`src/rtl/sequenciador_pilha.sv`:
```
// Multi-cycle control unit for the stack-machine datapath: fetch/decode, stack and
// operand-register sequencing, jumps, and sticky halt/fault states with depth tracking.
module sequenciador_pilha #(
  parameter  int DATA_W      = 8,
  parameter  int ADDR_W      = 5,
  parameter  int STACK_DEPTH = 8,
  localparam int DEPTH_W     = $clog2(STACK_DEPTH + 1)
) (
  input  logic                clock,
  input  logic                reset,
  output logic [ADDR_W-1:0]   rom_addr,
  input  logic [DATA_W+3:0]   rom_data,
  input  logic [DATA_W-1:0]   pilha_dout,
  output logic                pilha_push,
  output logic                pilha_pop,
  output logic                pilha_sel,
  output logic [DATA_W-1:0]   din_uc,
  output logic                temp1_load,
  output logic                temp2_load,
  output logic [2:0]          ula_op,
  output logic [DEPTH_W-1:0]  profundidade,
  output logic [3:0]          estado_atual,
  output logic                halted,
  output logic                erro
);

  typedef enum logic [3:0] {
    S_FETCH  = 4'd0,
    S_DECODE = 4'd1,
    S_POP_A  = 4'd2,
    S_EXEC   = 4'd3,
    S_HALT   = 4'd4,
    S_ERRO   = 4'd5
  } state_t;

  localparam logic [3:0] OP_NOP  = 4'h0;
  localparam logic [3:0] OP_PUSH = 4'h1;
  localparam logic [3:0] OP_POP  = 4'h2;
  localparam logic [3:0] OP_ADD  = 4'h3;
  localparam logic [3:0] OP_SUB  = 4'h4;
  localparam logic [3:0] OP_AND  = 4'h5;
  localparam logic [3:0] OP_OR   = 4'h6;
  localparam logic [3:0] OP_NOT  = 4'h7;
  localparam logic [3:0] OP_JMP  = 4'h8;
  localparam logic [3:0] OP_JZ   = 4'h9;
  localparam logic [3:0] OP_HALT = 4'hF;

  localparam logic [DEPTH_W-1:0] DEPTH_FULL = DEPTH_W'(STACK_DEPTH);

  state_t              state_q, state_d;
  logic [ADDR_W-1:0]   pc_q, pc_d;
  logic [DATA_W+3:0]   ir_q, ir_d;
  logic [DEPTH_W-1:0]  depth_q, depth_d;

  logic [3:0]          opcode;
  logic [DATA_W-1:0]   operand;
  logic [2:0]          alu_sel;

  assign opcode  = ir_q[DATA_W+3:DATA_W];
  assign operand = ir_q[DATA_W-1:0];
  // ALU opcodes are contiguous from ADD, so the ALU select is a fixed offset
  assign alu_sel = 3'(opcode - OP_ADD);

  always_comb begin
    state_d    = state_q;
    pc_d       = pc_q;
    ir_d       = ir_q;
    pilha_push = 1'b0;
    pilha_pop  = 1'b0;
    pilha_sel  = 1'b0;
    din_uc     = '0;
    temp1_load = 1'b0;
    temp2_load = 1'b0;
    ula_op     = 3'd0;

    case (state_q)
      S_FETCH: begin
        ir_d    = rom_data;
        pc_d    = pc_q + ADDR_W'(1);
        state_d = S_DECODE;
      end
      S_DECODE: begin
        state_d = S_FETCH;
        case (opcode)
          OP_NOP: ;
          OP_PUSH: begin
            if (depth_q == DEPTH_FULL) begin
              state_d = S_ERRO;
            end else begin
              pilha_push = 1'b1;
              din_uc     = operand;
            end
          end
          OP_POP: begin
            if (depth_q == '0) state_d = S_ERRO;
            else               pilha_pop = 1'b1;
          end
          OP_ADD, OP_SUB, OP_AND, OP_OR: begin
            // Top of stack is operand B; the second entry becomes operand A in POP_A
            if (depth_q < DEPTH_W'(2)) begin
              state_d = S_ERRO;
            end else begin
              temp2_load = 1'b1;
              pilha_pop  = 1'b1;
              state_d    = S_POP_A;
            end
          end
          OP_NOT: begin
            if (depth_q == '0) begin
              state_d = S_ERRO;
            end else begin
              temp1_load = 1'b1;
              pilha_pop  = 1'b1;
              state_d    = S_EXEC;
            end
          end
          OP_JMP: pc_d = operand[ADDR_W-1:0];
          OP_JZ: begin
            if (depth_q == '0) begin
              state_d = S_ERRO;
            end else begin
              pilha_pop = 1'b1;
              if (pilha_dout == '0) pc_d = operand[ADDR_W-1:0];
            end
          end
          OP_HALT: state_d = S_HALT;
          default: state_d = S_ERRO;
        endcase
      end
      S_POP_A: begin
        temp1_load = 1'b1;
        pilha_pop  = 1'b1;
        ula_op     = alu_sel;
        state_d    = S_EXEC;
      end
      S_EXEC: begin
        pilha_push = 1'b1;
        pilha_sel  = 1'b1;
        ula_op     = alu_sel;
        state_d    = S_FETCH;
      end
      S_HALT:  state_d = S_HALT;
      S_ERRO:  state_d = S_ERRO;
      default: state_d = S_ERRO;
    endcase
  end

  // Depth follows the stack strobes directly, so it always mirrors the real stack
  always_comb begin
    depth_d = depth_q;
    if (pilha_push)     depth_d = depth_q + DEPTH_W'(1);
    else if (pilha_pop) depth_d = depth_q - DEPTH_W'(1);
  end

  always_ff @(posedge clock) begin
    if (reset) begin
      state_q <= S_FETCH;
      pc_q    <= '0;
      ir_q    <= '0;
      depth_q <= '0;
    end else begin
      state_q <= state_d;
      pc_q    <= pc_d;
      ir_q    <= ir_d;
      depth_q <= depth_d;
    end
  end

  assign rom_addr     = pc_q;
  assign profundidade = depth_q;
  assign estado_atual = state_q;
  assign halted       = (state_q == S_HALT);
  assign erro         = (state_q == S_ERRO);

endmodule
```
`config.mk`:
```
export PLATFORM = ihp-sg13g2
export DESIGN_NAME = sequenciador_pilha
export DESIGN_NICKNAME = d
export VERILOG_FILES = /design/src/rtl/sequenciador_pilha.sv
export SDC_FILE = /design/constraint.sdc
export NUM_CORES = 1
export LEC_CHECK = 0
export BUFFER_PORTS_ARGS = -buffer_cell sg13g2_buf_2
export CORE_MARGIN = 20
export CORE_UTILIZATION = 48
export DETAILED_ROUTE_END_ITERATION = 10
export PLACE_DENSITY = 0.77
export SLEW_MARGIN = 20
export SYNTH_ARGS = -nofsm -noshare
export SYNTH_HDL_FRONTEND = slang
export SYNTH_SLANG_ARGS = --single-unit
```
`constraint.sdc`:
```
create_clock -name clock -period 1.2 [get_ports clock]
set_input_delay 0.24 -clock clock [delete_from_list [all_inputs] [get_ports clock]]
set_output_delay 0.24 -clock clock [all_outputs]
set_load 0.02 [all_outputs]
```
---- Yosys cells after proc, flatten, opt, wreduce, memory -nomap -nowiden ----
Cells that the tools add are included.
cells by class
  magnitude comparators ................... 1
  $add $sub $neg .......................... 4
  multiplexer cells ....................... 28
  reductions and logical operators ........ 12
  eq/ne operators ......................... 19
operator list
  kind                 number
  $eq 4x3->1 const B   6
  $mux 8               3
  $pmux 5 s2           2
  $pmux 3 s6           1
  $eq 4x2->1 const B   4
  $eq 4x4->1 const B   4
  $mux 3               5
  $pmux 3 s5           1
  $logic_not 4->1      3
  $mux 5               2
  $ne 3x3->1 const B   3
  $eq 4x1->1 const B   2
  $logic_not 8->1      1
  $mux 1               8
  $mux 4               2
  $pmux 1 s2           4
  $reduce_or 2->1      3
  $add 5x1->5 const B  1
  $add 4x1->4 const B  1
  $lt 4x2->1 const B   1
  $reduce_and 4->1     1
  $reduce_bool 2->1    2
  $reduce_or 4->1      1
  $sub 4x1->4 const B  1
  2 further kinds      2
word-level totals
  input port bits ......................... 22
  output and inout bits ................... 31
  register bits after elaboration ......... 25
  word-level logic and storage cells ...... 68

---- Depth between registers and ports, before layout ----
Gate-level depths: netlist of run 1.
  depth in word-level cells ............... 6
  depth in mapped cells ................... 7
  mapped depth without buffers ............ 6

---- Worst setup path after synthesis of run 1 ----
OpenSTA, ideal clock, no wires.
  kind .................................... register -> register
  from .................................... reg depth_q[0], in the netlist profundidade[0]
  to ...................................... reg depth_q[0], in the netlist profundidade[0]
  slack ................................... -0.101 ns
  arrival ................................. 1.183 ns
  stages on the path, launching flop included .. 7
  period minus slack after synthesis ...... 1.301 ns
  buffers on the path ..................... 0
  cell sequence ........................... dfrbpq_1 nor4_2 nor3_2 a221oi_1 nand2_2 o21ai_1 and3_1
on the way
  cells in the longest elaborated chain, start to end .. 5
  elaborated cells between the ends (all ways) .. 15
RTL lines
  element                                               line  RTL
  from (decl)                                           53    logic [DEPTH_W-1:0] depth_q, depth_d;
  from (signal assigned)                                165   depth_q <= depth_d;
  $lt 4x2->1 / $logic_not 4->1 (equally long branches)  n/a
  $mux 1 (on tied branches)                             n/a
  $pmux 1 s2 (*)                                        84    case (opcode)
  $pmux 1 s2 (*)                                        76    case (state_q)
  net pilha_pop                                         15    output logic pilha_pop,
  $reduce_bool 2->1 (no source line) (*)                n/a
The timed path passes the listed nets; every way through them passes the cells marked *. The select of a mux whose other input is x is not followed.
A chain may end at the register's enable or synchronous reset.

---- Worst setup path in the final report of run 1 ----
  from .................................... reg ir_q[9]
  to ...................................... out din_uc[7]
on the way
  cells in the longest elaborated chain, start to end .. 3
RTL lines
  element                 line  RTL
  from (decl)             52    logic [DATA_W+3:0] ir_q, ir_d;
  from (signal assigned)  164   ir_q <= ir_d;
  $eq 4x1->1              84
  $mux 8                  84
  $mux 8                  76
  to (decl)               17    output logic [DATA_W-1:0] din_uc,
No other way between the ends.

==> impl_metrics.yaml, run 1 <==
timing:
  setup_slack_ns: -0.1441
  clock_skew_ns: 0.009091
  finalCritPeriodShare_pct: 112.0
  setup_viol: 20
  rsz0062_at_grt: "true"
  layout_min_cycle_time_ns: 1.344
  hold_violations: 0
  holdWs_ns: 0.2090
  slew_headroom_pct: 91.89
  max_clock_freq_ghz: 0.7440
  worst_pin_slew_ns: 0.2033
  finalMaxSlewViolations: 0
  drv_fanout: 0
floorplanning:
  core_um2: 5585
  start_util_pct: 52.24
  io_pins: 53
  taps: 0
  die-height_um: 118.0
  num_rows: 19
  die_x_um: 118.0
  design.die.area_um2: 13920
drt:
  vias_per_cell: 5.402
  wl_mm: 7.608
  drc_errors: 0
  antenna_left: 0
  dr.first_iter.drc_count: 140
  dr.pass1.iters: 4
  drt-wirelength-per-cell_um: 22.18
  vias: 1853
grt:
  grt_max_degree: 9
  grt_pass1_wl_mm: 11.89
  grt_pass1_vias: 1935
  grt.total_usage_pct: 7.597
  antenna_found_initial: 0
  grtUsagemetal3_pct: 11.81
  grtUsagemetal2_pct: 18.74
  grt_busiest_layer: "Metal2"
  metal4_usage_pct: 0.8191
  grt-ovfl-total: 0
pwr:
  vdd.ir_drop.worst_v: 0.006160
  p_per_area_nw_per_um2: 564.7
  p_leak_nw: 110.2
yosys:
  synth.distinct_cells: 34
  syn_area_per_cell_um2: 14.03
  yosysSeqAreaShare_pct: 40.30
  synthesis.area_um2: 2918
  yosys-top-cells-area: "dfrbpq_1 (40%), nand2_1 (7.2%), a21oi_1 (7.2%)"
  netlist_instances: 208
  synth_top_area_share_pct: 40.30
  yosys_warnings: 1
  yosysTopAreaCell: "dfrbpq_1"
  synthFlopType: "dfrbpq_1"
  ys_ff_latch: 24
clock_network:
  clkSinkCount: 24
  numCtsBuffers: 5
  cts.reportedPaths.clkPinSlew_ns: 0.05
  ctsHoldBuffers: 0
  htreeDepth: 2
  clk_latency_ns: 0.20
  cts_tree: "built"
  cts_root_buf: "buf_4"
  cts_buffer_depth: 2
final_layout:
  diodes: 0
  fin_util_pct: 77.55
  n_fill_cell: 252
  syn2layout_area_growth_pct: 48.45
  drive_above_1_share_pct: 34.69
  fin_nets: 364
  mostFrequentLayoutCells: "buf_2 (57), buf_1 (46), nand2_1 (29)"
  final_common_cell: "buf_2"
worst_setup_path:
  cp_slowest_cell: "dfrbpq_1"
  crit_fanout: 8
  start_kind: "flop"
  worstPathArrival_ns: 1.10
  path_cells: "buf_4, nor2b_2, and2_1, and3_2, and2_2, buf_8"
  r2r_slack_ns: -0.12
  end_kind: "output port"
  crit_required_ns: 0.96
  path_buf_inv: 2
  crit_family: "simple AND/OR/NAND/NOR gates"
  worstSetupPathType: "flop to output port"
  max_stage_delay_ns: 0.21
placement:
  portBuffers: 51
  dp_hpwl_mm: 5.559
  place.gp.congestion: 0.5287
job:
  maxCapViolCount: 0
run_status:
  violations: "negative setup slack"
  status: "complete, but fails checks"
hold_path:
  hold_class: "input pin to flop"
## worst paths after layout
check / start / cells past startpoint / end
setup / recovery: ir_q[9]$_SDFFE_PP0P_ / 6 / din_uc[7]
hold / removal: rom_data[2] / 3 / ir_q[2]$_SDFFE_PP0P_
setup reg to reg: profundidade[0]$_SDFFE_PP0P_ / 8 / profundidade[3]$_SDFFE_PP0P_
hold reg to reg: ir_q[5]$_SDFFE_PP0P_ / 2 / ir_q[5]$_SDFFE_PP0P_
## stage by stage
stage / total power, mW / setup slack [ns] / area [µm²] / cells / setup TNS [ns]
6_report: 2.446 / -0.1441 / 4331 / 343 / -1.767
5_1_grt: 2.551 / -0.2289 / 4331 / 343 / -3.238
4_1_cts: 2.402 / -0.1234 / 4162 / 343 / -1.438
3_5_place_dp: 1.958 / -0.04028 / 3729 / 313 / -0.2897
3_3_place_gp: 1.941 / -0.03753 / 3729 / 313 / -0.1318
2_1_floorplan: 1.740 / -0.04173 / 3094 / 231 / -0.04173
## power breakdown
group	internal (mW)	switching [mW]
sequential	1.24	0.0782
clock	0.182	0.194
combinational	0.342	0.412
total	1.76	0.684
## worst min-delay path, cell delays in order
cell and delay, ns:
buf_2 0.06, nand2_1 0.03, a21oi_1 0.05
## layer usage
layer	part of all wire [%]	wire (µm)
Metal4	3.1	237
Metal3	43	3309
Metal5	0	0
Metal2	53	4061
## flip-flops by register name (all words and copies together), names as in the netlist
register,cells
ir_q,12
estado_atual,3
profundidade,4
rom_addr,5
## synthesized netlist by cell type, drive strengths merged (3+ instances only)
library cell  number
nand3              5
nand2             31
nor2              16
buf               11
nor2b             10
a21o               6
dfrbpq            24
nor3              14
or2                3
inv                7
o21ai             12
a21oi             23
nand2b             4
nor4               4
and3               5
and2              17
## timing repair
| action | CTS | global route |
|---|---|---|
| endpoints found under the hold margin | 0 | 0 |
| setup buffers | 23 | 9 |
| resized for setup | 30 | 33 |
| pin swaps | 17 | 23 |
| setup endpoints to repair | 17 | 34 |
## cell families after synthesis
logic type             count (synthesis)  share of synthesized area, %
AO/OA/AOI/OAI                         44                         14.74
XOR/XNOR                               3                         1.493
buffers and inverters                 18                         6.157
flip-flops                            24                         40.30
multiplexers                           2                         1.306
other                                  2                        0.4975
AND/OR/NAND/NOR                      115                         35.51
## final cells by class
class | count | area (µm²) | area share [%]
multi-input combinational | 164 | 1658 | 38.29
sequential | 24 | 1192 | 27.52
timing repair buffer | 115 | 1165 | 26.90
tie | 25 | 181.4 | 4.189
clock buffer | 8 | 94.35 | 2.178
inverter | 7 | 39.92 | 0.9217
(Power assumes the default switching activity.)
==> run 2: changes to the inputs <==
--- a/config.mk
+++ b/config.mk
@@ -7,9 +7,9 @@
 export LEC_CHECK = 0
 export BUFFER_PORTS_ARGS = -buffer_cell sg13g2_buf_2
 export CORE_MARGIN = 20
-export CORE_UTILIZATION = 48
+export CORE_UTILIZATION = 40
 export DETAILED_ROUTE_END_ITERATION = 10
-export PLACE_DENSITY = 0.77
+export PLACE_DENSITY = 0.65
 export SLEW_MARGIN = 20
 export SYNTH_ARGS = -nofsm -noshare
 export SYNTH_HDL_FRONTEND = slang
==> impl_metrics.yaml, run 2 (synthesis gave the netlist of run 1 again) <==
clock_network:
  clkSinkCount: 24
  clk_latency_ns: 0.19
  htreeDepth: 2
  cts.reportedPaths.clkPinSlew_ns: 0.04
  cts_tree: "built"
  numCtsBuffers: 5
  ctsHoldBuffers: 0
  cts_buffer_depth: 2
  cts_root_buf: "buf_4"
grt:
  grt-ovfl-total: 0
  grt.total_usage_pct: 6.152
  grt_pass1_vias: 1817
  antenna_found_initial: 0
  grt_pass1_wl_mm: 10.87
  grt_max_degree: 9
worst_setup_path:
  worstSetupPathType: "flop to output port"
  crit_path_end: "din_uc[4]"
  r2r-start: "estado_atual[1]$_SDFF_PP0_"
  r2r-end: "estado_atual[2]$_SDFF_PP0_"
  max_stage_delay_ns: 0.19
  ff2ff_path_depth: 14
  worstPathArrival_ns: 1.13
  cpMostUsedCell: "buf_8"
  end_kind: "output port"
  r2r_slack_ns: -0.13
  path_cells: "nand2b_1, buf_8, buf_8, nor2_2, and3_2, and2_1, buf_8"
  start_kind: "flop"
  crit_fanout: 8
  cp_slowest_cell: "dfrbpq_2"
  crit_required_ns: 0.96
  startpoint: "estado_atual[1]$_SDFF_PP0_"
drt:
  wl_metal4_um: 219
  wl_mm: 7.371
  vias: 1776
  routedLengthmetal2_mm: 4.001
  drt-wirelength-per-cell_um: 21.43
  dr.pass1.iters: 4
  drc_errors: 0
  top_layer: "Metal5"
  antenna_left: 0
  metal3_length_mm: 3.140
  vias_per_cell: 5.163
  dr.first_iter.drc_count: 107
floorplanning:
  die_x_um: 125.4
  num_rows: 21
  core_um2: 6744
  io_pins: 53
  die-height_um: 125.4
  start_util_pct: 43.26
  taps: 0
  design.die.area_um2: 15730
timing:
  drv_fanout: 0
  max_clock_freq_ghz: 0.7322
  rsz0062_at_grt: "true"
  setup_viol: 17
  holdWs_ns: 0.2119
  layout_min_cycle_time_ns: 1.366
  worst_pin_slew_ns: 0.1957
  finalCritPeriodShare_pct: 113.8
  fin_tns_setup_ns: -1.897
  setup_slack_ns: -0.1657
  clock_skew_ns: 0.002127
  hold_violations: 0
  finalMaxSlewViolations: 0
  slew_headroom_pct: 92.19
placement:
  dp_hpwl_mm: 5.463
  place.gp.congestion: 0.5217
  portBuffers: 51
final_layout:
  multi_input_comb_area_um2: 1631
  seq_area_um2: 1194
  largest_register_ff_count: 12
  mostFrequentLayoutCells: "buf_2 (56), buf_1 (43), nand2_1 (28)"
  diodes: 0
  syn2layout_area_growth_pct: 50.50
  fin_nets: 365
  fin_util_pct: 65.11
  top_register: "ir_q"
  drive_above_1_share_pct: 34.30
  n_fill_cell: 369
  final_common_cell: "buf_2"
job:
  maxCapViolCount: 0
hold_path:
  min_from: "reset"
  hold_class: "input pin to flop"
pwr:
  p_per_area_nw_per_um2: 562.4
  vdd.ir_drop.worst_v: 0.01158
  p_leak_nw: 177.5
run_status:
  status: "complete, but fails checks"
  violations: "negative setup slack"
-- run 2: cell types whose count changed in the layout (fill, tap and decap cells not counted), moves of 2 or more --
cell / delta
a21oi_1: +2
a21oi_2: -2
buf_1: -3
buf_8: +5
nand2b_1: +2
nand2b_2: -2
-- run 2: layout make-up --
class / instances / share of cell area (%)
multi-input combinational: 164 / 37.15
timing repair buffer: 116 / 28.51
sequential: 24 / 27.19
tie: 25 / 4.132
clock buffer: 8 / 2.149
inverter: 7 / 0.8678
-- run 2: how the worst min path moves through the flow --
stage,end,slack (ns),cells after the start
2_1_floorplan,ir_q[5]$_SDFFE_PP0P_,0.28,2
3_3_place_gp,ir_q[6]$_SDFFE_PP0P_,0.28,2
3_5_place_dp,ir_q[6]$_SDFFE_PP0P_,0.29,2
4_1_cts,ir_q[7]$_SDFFE_PP0P_,0.21,3
5_1_grt,estado_atual[2]$_SDFF_PP0_,0.20,2
6_report,estado_atual[2]$_SDFF_PP0_,0.21,2
-- run 2: per-stage QoR --
stage                     instances  setup slack, ns  power, mW  cell area, µm²
after floorplan                 231         -0.04173      1.740            3094
after global placement          301          0.01668      1.938            3654
after detailed placement        301       -0.0006575      1.943            3654
after CTS                       330          -0.1225      2.377            4015
after global routing            344          -0.2185      2.593            4391
final                           344          -0.1657      2.469            4391
-- run 2: metal layers --
metal   global-route usage (%)  up-vias
Metal5                       0        -
Metal4                  0.5375        2
Metal3                   9.763       33
Metal2                   15.02      775
Metal1                       -      966
-- run 2: where the power goes --
group          total, mW  internal (mW)  switching (mW)
registers           1.32           1.24          0.0802
clock network      0.356          0.182           0.174
logic              0.794          0.385           0.409
total               2.47           1.81           0.664
-- run 2: critical path, delay by kind of cell, from the launching register on --
family	cells	cell delay, ns
buffers and inverters	3	0.26
DFF	1	0.19
and+or+nand+nor	4	0.48
-- run 2: timing repair --
item                       4_1_cts  5_1_grt
pin swaps                        7       16
setup endpoints to repair       15       24
setup buffers                   21       16
gates resized for setup         17       42
